<file path="config.mk">
export PLATFORM = ihp-sg13g2
export DESIGN_NAME = nibble_serial_add_ctrl
export DESIGN_NICKNAME = d
export VERILOG_FILES = /design/src/rtl/nibble_serial_add_ctrl_pkg.sv /design/src/rtl/nibble_serial_add_ctrl_cla4_slice.sv /design/src/rtl/nibble_serial_add_ctrl.sv
export SDC_FILE = /design/constraint.sdc
export NUM_CORES = 1
export LEC_CHECK = 0
export BUFFER_PORTS_ARGS = -buffer_cell sg13g2_buf_2
export CAP_MARGIN = 20
export CORE_ASPECT_RATIO = 1.1
export CORE_UTILIZATION = 30
export CTS_CLUSTER_SIZE = 8
export DETAILED_ROUTE_END_ITERATION = 10
export GPL_TIMING_DRIVEN = 0
export HOLD_SLACK_MARGIN = 0.03
export PLACE_DENSITY = 0.48
export SYNTH_ARGS = -nofsm -noshare
export SYNTH_HDL_FRONTEND = slang
export SYNTH_SLANG_ARGS = --single-unit
</file>
<file path="constraint.sdc">
create_clock -name clk -period 2.4 [get_ports clk]
set_input_delay 0.48 -clock clk [delete_from_list [all_inputs] [get_ports clk]]
set_output_delay 0.48 -clock clk [all_outputs]
set_load 0.01 [all_outputs]
</file>
<file path="src/rtl/nibble_serial_add_ctrl_pkg.sv">
// Shared types and sizing helpers for the nibble-serial adder.
// Optional subtract/overflow support: define NIBBLE_ADD_SUB_EN.
package nibble_serial_add_ctrl_pkg;

  localparam int NIBBLE_W = 4;

  typedef enum logic [1:0] {
    IDLE = 2'b00,
    RUN  = 2'b01,
    DONE = 2'b10
  } state_t;

  function automatic int nnib_of(input int width);
    return width / NIBBLE_W;
  endfunction

  function automatic int idx_w_of(input int width);
    int n;
    n = nnib_of(width);
    return (n > 1) ? $clog2(n) : 1;
  endfunction

endpackage

</file>
<file path="src/rtl/nibble_serial_add_ctrl_cla4_slice.sv">
// Combinational 4-bit carry-lookahead slice.
// c3 is the carry into bit 3, exported for signed-overflow detection.
module cla4_slice (
  input  logic [3:0] x,
  input  logic [3:0] y,
  input  logic       cin,
  output logic [3:0] s,
  output logic       cout,
  output logic       c3
);

  logic [3:0] p;
  logic [3:0] g;
  logic       c1;
  logic       c2;

  assign p = x ^ y;
  assign g = x & y;

  assign c1 = g[0]
            | (p[0] & cin);

  assign c2 = g[1]
            | (p[1] & g[0])
            | (p[1] & p[0] & cin);

  assign c3 = g[2]
            | (p[2] & g[1])
            | (p[2] & p[1] & g[0])
            | (p[2] & p[1] & p[0] & cin);

  assign cout = g[3]
              | (p[3] & g[2])
              | (p[3] & p[2] & g[1])
              | (p[3] & p[2] & p[1] & g[0])
              | (p[3] & p[2] & p[1] & p[0] & cin);

  assign s = p ^ {c3, c2, c1, cin};

endmodule

</file>
<file path="src/rtl/nibble_serial_add_ctrl.sv">
// Nibble-serial WIDTH-bit adder sharing one 4-bit lookahead slice.
// Define NIBBLE_ADD_SUB_EN to add the sub input and ovf output.
module nibble_serial_add_ctrl
  import nibble_serial_add_ctrl_pkg::*;
#(
  parameter int WIDTH = 16
) (
  input  logic             clk,
  input  logic             rst_n,
  input  logic             start,
  input  logic [WIDTH-1:0] a,
  input  logic [WIDTH-1:0] b,
  input  logic             ci,
`ifdef NIBBLE_ADD_SUB_EN
  input  logic             sub,
  output logic             ovf,
`endif
  output logic             busy,
  output logic             done,
  output logic [WIDTH-1:0] sum,
  output logic             co
);

  localparam int NNIB = nnib_of(WIDTH);
  localparam int IW   = idx_w_of(WIDTH);
  localparam logic [IW-1:0] LAST = IW'(NNIB - 1);

  state_t           state_q;
  state_t           state_d;
  logic [WIDTH-1:0] a_q;
  logic [WIDTH-1:0] b_q;
  logic [WIDTH-1:0] sum_q;
  logic [IW-1:0]    idx_q;
  logic             cy_q;
  logic             co_q;

  logic [3:0] xn;
  logic [3:0] yn;
  logic [3:0] sn;
  logic       cn;

  assign xn = a_q[idx_q*NIBBLE_W +: NIBBLE_W];
  assign yn = b_q[idx_q*NIBBLE_W +: NIBBLE_W];

`ifdef NIBBLE_ADD_SUB_EN
  logic c3n;
  logic ovf_q;

  cla4_slice u_slice (
    .x    (xn),
    .y    (yn),
    .cin  (cy_q),
    .s    (sn),
    .cout (cn),
    .c3   (c3n)
  );

  assign ovf = ovf_q;
`else
  cla4_slice u_slice (
    .x    (xn),
    .y    (yn),
    .cin  (cy_q),
    .s    (sn),
    .cout (cn),
    .c3   ()
  );
`endif

  always_ff @(posedge clk) begin
    if (!rst_n) state_q <= IDLE;
    else        state_q <= state_d;
  end

  always_comb begin
    state_d = state_q;
    busy    = 1'b0;
    done    = 1'b0;
    case (state_q)
      IDLE: begin
        if (start) state_d = RUN;
      end
      RUN: begin
        busy = 1'b1;
        if (idx_q == LAST) state_d = DONE;
      end
      DONE: begin
        busy    = 1'b1;
        done    = 1'b1;
        state_d = IDLE;
      end
      default: state_d = IDLE;
    endcase
  end

  always_ff @(posedge clk) begin
    if (!rst_n) begin
      a_q   <= '0;
      b_q   <= '0;
      sum_q <= '0;
      idx_q <= '0;
      cy_q  <= 1'b0;
      co_q  <= 1'b0;
`ifdef NIBBLE_ADD_SUB_EN
      ovf_q <= 1'b0;
`endif
    end else begin
      case (state_q)
        IDLE: begin
          if (start) begin
            a_q   <= a;
            idx_q <= '0;
            sum_q <= '0;
`ifdef NIBBLE_ADD_SUB_EN
            b_q   <= sub ? ~b : b;
            cy_q  <= sub ? 1'b1 : ci;
`else
            b_q   <= b;
            cy_q  <= ci;
`endif
          end
        end
        RUN: begin
          sum_q[idx_q*NIBBLE_W +: NIBBLE_W] <= sn;
          cy_q  <= cn;
          idx_q <= idx_q + 1'b1;
          if (idx_q == LAST) begin
            co_q  <= cn;
`ifdef NIBBLE_ADD_SUB_EN
            ovf_q <= c3n ^ cn;
`endif
          end
        end
        default: ;
      endcase
    end
  end

  assign sum = sum_q;
  assign co  = co_q;

endmodule

</file>
==> results of run 1 <==
stage by stage:
step	utilization, %	setup slack (ps)	std cells
2_1_floorplan	-	1140	357
3_3_place_gp	36.5	951	411
3_5_place_dp	37.2	745	428
4_1_cts	38.1	726	439
5_1_grt	38.1	627	439
6_report	38.1	752	439
state kept, by name, indices dropped and copies added, names as in the netlist:
signal   count
idx_q        2
a_q         16
cy_q         1
state_q      2
co           1
b_q         16
sum         16
cell families (layout without fill, tap and decap cells):
group                     Yosys count  count (layout)  synth area share (%)
AOI/OAI and AO/OA                  64              64                  12.1
xor gates and xnor gates            7               7                  1.99
buffers and inverters              25             107                  4.30
DFF                                54              54                  51.9
muxes                               8               8                  5.98
other                               1              54                 0.142
and+or+nand+nor                   145             145                  23.7
power groups by stage:
| stage | clock network, mW | logic (mW) | registers (mW) |
|---|---|---|---|
| 5_1_grt | 0.393 | 0.222 | 1.27 |
| 3_5_place_dp | 0 | 0.199 | 1.29 |
| 6_report | 0.339 | 0.196 | 1.27 |
| 4_1_cts | 0.363 | 0.199 | 1.27 |
| 3_3_place_gp | 0 | 0.188 | 1.29 |
| 2_1_floorplan | 0 | 0.126 | 1.29 |
layer usage:
| metal | up-vias | track usage (%) | part of all wire [%] |
|---|---|---|---|
| Metal1 | 1315 | - | - |
| Metal2 | 1065 | 15.1 | 53 |
| Metal3 | 31 | 8.65 | 44 |
| Metal4 | 0 | 0 | 3.0 |
| Metal5 | - | 0 | 0 |
cell type report:
cell class              count  area (µm²)
clock buffers               9         131
fillers                  1081       10100
repair buffers             71         613
inverters                   6        32.7
flip-flops and latches     54        2650
clock inverters             2        10.9
tie cells                  54         392
plain buffers              19         187
multi-input cells         224        2230
worst paths after layout:
| path | to | start | slack, ps | cells past startpoint |
|---|---|---|---|---|
| worst max-delay path | sum[15] | idx_q[1] | 750 | 9 |
| worst min-delay path | a_q[5] | a_q[5] | 300 | 2 |
| worst min register to register | a_q[5] | a_q[5] | 300 | 2 |
| worst max register to register | sum[15] | idx_q[1] | 750 | 9 |
placed cells by master (no fill, tap or decap):
master     n
a22oi_1    5
nor3_1     2
xor2_1     1
nor4_1     2
o21ai_1   10
buf_1     32
or3_1      1
nand2_1   77
nor2_1    20
buf_4     10
nand3_1   15
buf_2     56
dfrbpq_1  54
or2_1      3
nor2b_1    2
a21oi_1   44
tiehi     54
inv_1      8
or4_1      5
nand2b_1   5
nor3_2     2
and3_1     2
a21oi_2    2
nor2_2     2
and2_1     3
nand4_1    4
buf_16     1
a21o_1     1
mux4_1     8
xnor2_1    6
a221oi_1   2
worst reg2reg max path, stage delays in order, from the launching register on:
cell	delay [ps]
dfrbpq_1	180
buf_2	130
buf_4	130
buf_1	200
mux4_1	230
nor2b_1	150
a21oi_2	80
buf_1	150
or4_1	240
nand3_1	50
==> metrics.txt, run 1 <==
Hold Fails Final Rpt=0; Rel. slew slack=88.3%; die span in y=172 µm; Buffers & Inverters on Critical Path=4; Port Buffers=54; Slew @ Worst Pin=293 ps; register area share after synthesis=51.9%; Req. time, crit path=2520 ps; P per Cell Area=289 nW/µm²; Syn Inst Count=304; CTS tree=done; DRC violations left=0; post-CTS sizing=0; Crit path max-delay family=buffers and inverters; Top-Level Pins=55; pins over their fanout limit=0; share of the synthesized area in the top cell type=51.9%; Metal2 WL=5.79 mm; Initial Util=31.1%; Setup-failing EPs final=0; top cells by count, synth=nand2_1 (77), dfrbpq_1 (54), a21oi_1 (44); Clock power frac=18.8%; switching power=325 µW; most common cell in the synthesized netlist=nand2_1; Critical-path top delay cell=mux4_1; Core Region=16,400 µm²; period utilisation layout=68.7%; largest area contributor in the synthesized netlist=dfrbpq_1; P_leak=648 nW; share of cells above drive strength 1=16.6%; dpl hpwl=8.67 mm; worst clock skew=6.63 ps; hold-fix buffers at CTS=0; Yosys warnings=1; total grt overflow=0; Worst Path Class, Setup=reg -> reg; routed vias/inst=5.49; setup TNS=0 ps; Pins Over Slew Limit=0; FF+latch count, synth=54; Max Freq=0.607 GHz; Clock Sinks=54; Tightest Hold Check Type=reg -> reg; DR WL Metal3=4.81 mm; worst vdd ir=6.34 mV; total power=1.81 mW; Tapcells=0; Final Hold Slack=299 ps; RSZ-0062 raised after global routing=false; sequential power share=70.4%; first-pass GRT wire length=17.0 mm; crit start category=flip-flop; initial antenna violation count=0; Die Span X=159 µm; Rows=35; Final Net Count=475; Final ANT Viol Nets=0; count of cell types in the netlist=31; Antenna diodes=0; gr usage total=5.72%; Sw Ratio=18.0%; Detail Route Metal4 WL=323 µm; routed len/inst=24.9 µm; CTS max path bufs=2; Internal Power=1.48 mW; Worst setup EP type=flip-flop; setup bufs post-CTS=0; Post-Syn Area per Cell=16.8 µm²; gpl congestion=0.488; top_reg_cell synth=dfrbpq_1; Mapped Area=5100 µm²; Area Growth Syn to Fin=22.3%; status=complete, no violations; CTS Root Cell=buf_4; Clock Latency Late Sink=240 ps; vias in the first global route=2,587; crit-path most repeated cell=buf_1; Placed Instance Area=6100 µm²; routed via count=2,411; total wire length=10.9 mm; die area=27,400 µm²; largest net degree at the start of global routing=9; CP cell instances=buf_2, buf_4, buf_1, mux4_1, nor2b_1, a21oi_2, buf_1, or4_1, nand3_1; cts bufs inserted=9; Reg clk slew, reported paths=50 ps; Design Area, Final=6240 µm²; DRT iter0 DRCs=79; min cycle time layout=1650 ps; synth top area cells=dfrbpq_1 (52%), nand2_1 (11%), a21oi_1 (7.8%); Slowest Stage Delay on Critical Path=230 ps; Worst EP arrival=1770 ps; max_cap viols=0; 1st-pass router iterations=4; Comb pwr share=10.9%; largest fanout on the critical path=8; # H-tree levels=3
No activity file was read; power rests on OpenSTA's default activity.
==> run 2: changes to the inputs <==
PLACE_DENSITY = 0.5   (was 0.48)
clock period = 1.34 ns   (was 2.4 ns; I/O delays follow)
==> run 2 against run 1 <==
Compared with the run above: worst hold slack got worse by 100 ps; the flow now finishes with violations (negative setup slack); clock-buffer cell count stayed put; combinational power up 120%; largest cell class unchanged; flip-flop and latch count unchanged; critical path type unchanged; via count increased by 4.0%.
==> metrics.txt, run 2 (synthesized netlist as in run 1, its figures left out) <==
Worst setup EP type=flip-flop; Port Buffers=54 (unchanged); Max Freq=0.720 GHz (+19%); P per Cell Area=501 nW/µm² (+73%); RSZ-0062 raised after global routing=true; period utilisation layout=104% (+35 points); Tightest Hold Check Type=in -> reg; Slew @ Worst Pin=269 ps (-24.0 ps); area of the multi-input gates=2260 µm² (+1.5%); Req. time, crit path=1460 ps (-1060 ps); status=complete, but fails checks; failing checks=negative setup slack; initial antenna violation count=0 (unchanged); worst clock skew=5.25 ps (-1.39 ps); Worst EP arrival=1510 ps (-260 ps); Initial Util=31.1% (unchanged); Reg clk slew, reported paths=50 ps (about the same); R2R depth=8 (-1); Place WS=-329 ps (-1070 ps); hold-fix buffers at CTS=0 (unchanged); total wire length=11.3 mm (+3.6%); Clock Latency Late Sink=240 ps (about the same); Top-Level Pins=55 (unchanged); Final Net Count=494 (+4.0%); Placed Instance Area=6100 µm² (unchanged); largest fanout on the critical path=8 (unchanged); Rel. slew slack=89.3% (+0.96 points); Area Growth Syn to Fin=29.0%; Antenna diodes=0 (unchanged); total grt overflow=0 (unchanged); Design Area, Final=6580 µm² (+5.4%); Tapcells=0 (unchanged); Worst Path Class, Setup=reg -> reg; 1st-pass router iterations=4 (unchanged); routed via count=2,508 (+4.0%); Die Span X=159 µm (unchanged); commonest non-fill, non-tap cell in the layout=nand2_1; Core Region=16,400 µm² (unchanged); DRT iter0 DRCs=102 (+29%); first-pass GRT wire length=17.2 mm (+1.5%); Final ANT Viol Nets=0 (unchanged); Hold Fails Final Rpt=0 (unchanged); r2r startpoint=idx_q[0]; Pins Over Slew Limit=0 (unchanged); gpl congestion=0.495 (+1.5%); vias in the first global route=2,664 (+3.0%); dpl hpwl=8.59 mm (-0.95%); Setup-failing EPs final=7 (+7); routed len/inst=24.7 µm (-0.66%); die span in y=172 µm (unchanged); P_leak=631 nW (-2.7%); reg2reg setup slack=-50 ps (-800 ps); CTS Root Cell=buf_4; max_cap viols=0 (unchanged); DRC violations left=0 (unchanged); r2r endpoint=sum[15]; CTS max path bufs=2 (unchanged); worst vdd ir=4.46 mV (-30%); Worst setup endpoint=sum[15]; crit start category=flip-flop; Filler cells=1,086 (+0.46%); largest net degree at the start of global routing=9 (unchanged); cts bufs inserted=9 (unchanged); gr usage total=5.77% (+0.047 points); # H-tree levels=3 (unchanged); crit path launch=idx_q[0]; Reg area=2650 µm² (+0.14%); min cycle time layout=1390 ps (-259 ps); CTS tree=done; Rows=35 (unchanged); share of cells above drive strength 1=20.1% (+3.5 points); routed vias/inst=5.48 (-0.29%); Final WS setup=-48.4 ps (-801 ps); Clock Sinks=54 (unchanged); pins over their fanout limit=0 (unchanged); most frequent cells in the layout=nand2_1 (76), buf_2 (57), tiehi (54); die area=27,400 µm² (unchanged)
==> run 2: repair_timing <==
| item | 4_1_cts | 5_1_grt |
|---|---|---|
| resized for setup | 14 | 14 |
| endpoints found under the hold margin | 0 | 0 |
| gates cloned | 0 | 0 |
| endpoints found under the setup margin | 17 | 39 |
| pin swaps | 14 | 12 |
| setup buffers | 13 | 7 |
==> run 2: stage by stage <==
stage | setup TNS, ps | power, mW | std cells | util (%) | hold slack (ps)
floorplan | 0 | 2.53 | 357 | - | 277
global placement | -1010 | 2.64 | 411 | 36.5 | 287
detailed placement | -3080 | 2.66 | 428 | 37.2 | 293
CTS | -32.7 | 3.31 | 452 | 39.3 | 180
global route | -1220 | 3.44 | 458 | 40.1 | 164
finish | -239 | 3.30 | 458 | 40.1 | 196
==> run 2: power by group <==
part / total [mW] / internal [mW] / switching (mW)
clock: 0.599 / 0.252 / 0.346
sequential: 2.28 / 2.25 / 0.0234
combinational: 0.422 / 0.197 / 0.225
total: 3.30 / 2.70 / 0.595
==> run 2: metal layers <==
| layer | GRT usage (%) | wire length, µm | vias to the layer above |
|---|---|---|---|
| Metal2 | 14.9 | 6150 | 1113 |
| Metal5 | 0 | 2 | - |
| Metal3 | 8.99 | 4970 | 44 |
| Metal1 | - | - | 1349 |
| Metal4 | 0 | 204 | 2 |
==> run 2: how the worst min path moves through the flow <==
stage	start	end	slack, ps	cells past startpoint
5_1_grt	b[1]	b_q[1]	160	3
4_1_cts	b[2]	b_q[2]	180	3
3_5_place_dp	a_q[5]	a_q[5]	290	2
2_1_floorplan	a_q[4]	a_q[4]	280	2
3_3_place_gp	a_q[5]	a_q[5]	290	2
6_report	a[0]	a_q[0]	200	3
==> run 2: layout make-up <==
class	instances	share of cell area [%]
plain buffers	18	3.31
clock buffers	9	1.99
clock inverters	2	0.166
inverters	6	0.497
multi-input cells	224	34.4
flip-flops and latches	54	40.3
tie cells	54	5.96
repair buffers	91	13.4
==> run 2: critical path, cell delays in order (launching register included) <==
cell	delay, ps
dfrbpq_2	200
buf_16	90
mux4_1	270
a21oi_2	130
o21ai_1	160
a21oi_2	110
buf_1	90
or4_1	170
nand3_1	50
==> run 3: changes to the inputs <==
BUFFER_PORTS_ARGS = unset   (was -buffer_cell sg13g2_buf_2)
DONT_BUFFER_PORTS = 1   (was unset)
PLACE_DENSITY = unset   (was 0.5)
SLEW_MARGIN = 20   (was unset)
==> run 3 against run 2 <==
Compared with the run above: the run still ends with negative setup slack unresolved; flip-flop and latch count is the same; cell count shrank 10%; critical endpoint unchanged; clock-buffer cell count is the same; sequential power is essentially flat; register-to-register slack is essentially flat; core utilization shrank 2.5 points; highest routed layer unchanged; non-clock buffer count shrank 47; clock skew grew 3.6 ps; total power shrank 0.73%; final area shrank 6.3%; worst hold slack lost 73 ps; largest power group unchanged; routed wire length shrank 2.2%.
==> metrics.txt, run 3 (synthesized netlist as in run 1, its figures left out) <==
status=complete, but fails checks; failing checks=negative setup slack; Rel. slew slack=88.3% (-0.99 points); largest net degree at the start of global routing=9 (unchanged); Layout Cells excl Fill=411 (-10%); Sw Ratio=18.2% (+0.20 points); worst vdd ir=5.15 mV (+15%); setup TNS=-219 ps (+20.2 ps); switching power=597 µW (+0.39%); period utilisation layout=104% (+0.15 points); Req. time, crit path=1450 ps (about the same); CTS tree=done; routed vias/inst=5.76 (+5.2%); Crit path max-delay family=simple AND/OR/NAND/NOR gates; gr usage total=5.64% (-0.13 points); first-pass GRT wire length=16.8 mm (-2.2%); Die Span X=159 µm (unchanged); Area Growth Syn to Fin=20.8%; Slew @ Worst Pin=294 ps (+24.9 ps); Internal Power=2.68 mW (-0.98%); Tightest Hold Check Type=in -> reg; Worst Path Class, Setup=reg -> reg; Core Region=16,400 µm² (unchanged); 1st-pass router iterations=4 (unchanged); DRC violations left=0 (unchanged); routed via count=2,368 (-5.6%); gpl congestion=0.489 (-1.2%); DRT iter0 DRCs=100 (-2.0%); Placed Cells=374 (-13%); Worst EP arrival=1500 ps (about the same); initial antenna violation count=0 (unchanged); worst clock skew=8.80 ps (+3.55 ps); Final Net Count=447 (-9.5%); Setup-failing EPs final=7 (unchanged); Reg clk slew, reported paths=60 ps (about the same); cts bufs inserted=9 (unchanged); sequential power share=69.6% (+0.6 points); Metal2 WL=6.15 mm (unchanged); vias in the first global route=2,423 (-9.0%); total wire length=11.1 mm (-2.2%); Critical-path top delay cell=mux4_1; Clock Sinks=54 (unchanged); Comb pwr share=11.7% (-1.1 points); P per Cell Area=531 nW/µm² (+6.0%); max_cap viols=0 (unchanged); crit start category=flip-flop; # H-tree levels=3 (unchanged); total grt overflow=0 (unchanged); hold-fix buffers at CTS=0 (unchanged); min cycle time layout=1390 ps (+2.03 ps); die area=27,400 µm² (unchanged); Final ANT Viol Nets=0 (unchanged); Final WS setup=-50.5 ps (-2.03 ps); dpl hpwl=8.54 mm (-0.51%); Clock Latency Late Sink=250 ps (about the same); commonest non-fill, non-tap cell in the layout=nand2_1; DR WL Metal3=4.71 mm (-5.4%); share of cells above drive strength 1=10.2% (-9.9 points); Worst setup EP type=flip-flop; Antenna diodes=0 (unchanged); pins over their fanout limit=0 (unchanged); CP cell instances=buf_16, mux4_1, nor2_2, nor3_2, nor3_2, buf_8, or4_1, nand3_1; crit-path most repeated cell=nor3_2; CTS max path bufs=2 (unchanged); RSZ-0062 raised after global routing=true; Initial Util=31.1% (unchanged); CTS Root Cell=buf_4; reg2reg setup slack=-50 ps (about the same); Tapcells=0 (unchanged); Pins Over Slew Limit=0 (unchanged); Buffers & Inverters on Critical Path=2 (unchanged); Slowest Stage Delay on Critical Path=290 ps (+20 ps); Hold Fails Final Rpt=0 (unchanged); most frequent cells in the layout=nand2_1 (75), tiehi (54), dfrbpq_1 (52); Detail Route Metal4 WL=222 µm (+8.8%); routed len/inst=27.0 µm (+9.0%); Rows=35 (unchanged); Top-Level Pins=55 (unchanged); largest fanout on the critical path=8 (unchanged); Port Buffers=0 (-100%); Max Freq=0.719 GHz (-0.15%); die span in y=172 µm (unchanged); P_leak=661 nW (+4.8%); Clock power frac=18.6% (+0.4 points)
run 3: cell types whose count changed in the layout (fill, tap and decap cells not counted), sizes merged:
cell	delta
buf	-47
run 3: power groups by stage:
stage	clock [mW]	sequential, mW	combinational [mW]
floorplan	0	2.30	0.226
global placement	0	2.31	0.282
detailed placement	0	2.31	0.305
CTS	0.631	2.28	0.354
global route	0.691	2.28	0.423
finish	0.610	2.28	0.384
run 3: per-layer routing:
layer	track usage, %	up-vias	part of all wire, %
Metal2	15.1	1074	55
Metal3	8.34	33	42
Metal1	-	1259	-
Metal4	0	2	2.0
Metal5	0	-	0.054
run 3: worst paths after layout:
check,from,endpoint,depth (start not counted)
max,idx_q[0],sum[15],8
min,a[13],a_q[13],2
max reg2reg,idx_q[0],sum[15],8
min reg2reg,b_q[6],b_q[6],2
run 3: final cells by class:
class	count	area (µm²)
plain buffers	19	225
clock buffers	9	131
clock inverters	2	10.9
fillers	1054	10200
inverters	6	32.7
multi-input cells	224	2260
flip-flops and latches	54	2650
tie cells	54	392
repair buffers	43	464
run 3: repair_timing:
action,4_1_cts,5_1_grt
resized for setup,19,11
endpoints found under the setup margin,16,29
pin swaps,18,7
setup buffers,14,12
run 3: worst register-to-register path, stage by stage (launching register included):
cell and delay [ps]:
dfrbpq_2 210, buf_16 90, mux4_1 290, nor2_2 140
nor3_2 90, nor3_2 140, buf_8 130, or4_1 90
nand3_1 90
run 3: per-stage QoR:
step                hold WS, ps  total power [mW]  instance area (µm²)  utilization [%]  setup WS [ps]
floorplan                   277              2.53                 5480                -           76.9
global placement            286              2.59                 5480             33.5          -82.8
detailed placement          292              2.62                 5610             34.2           -309
CTS                         114              3.26                 6020             36.7          -32.1
global route               98.3              3.40                 6160             37.6           -119
finish                      123              3.27                 6160             37.6          -50.5
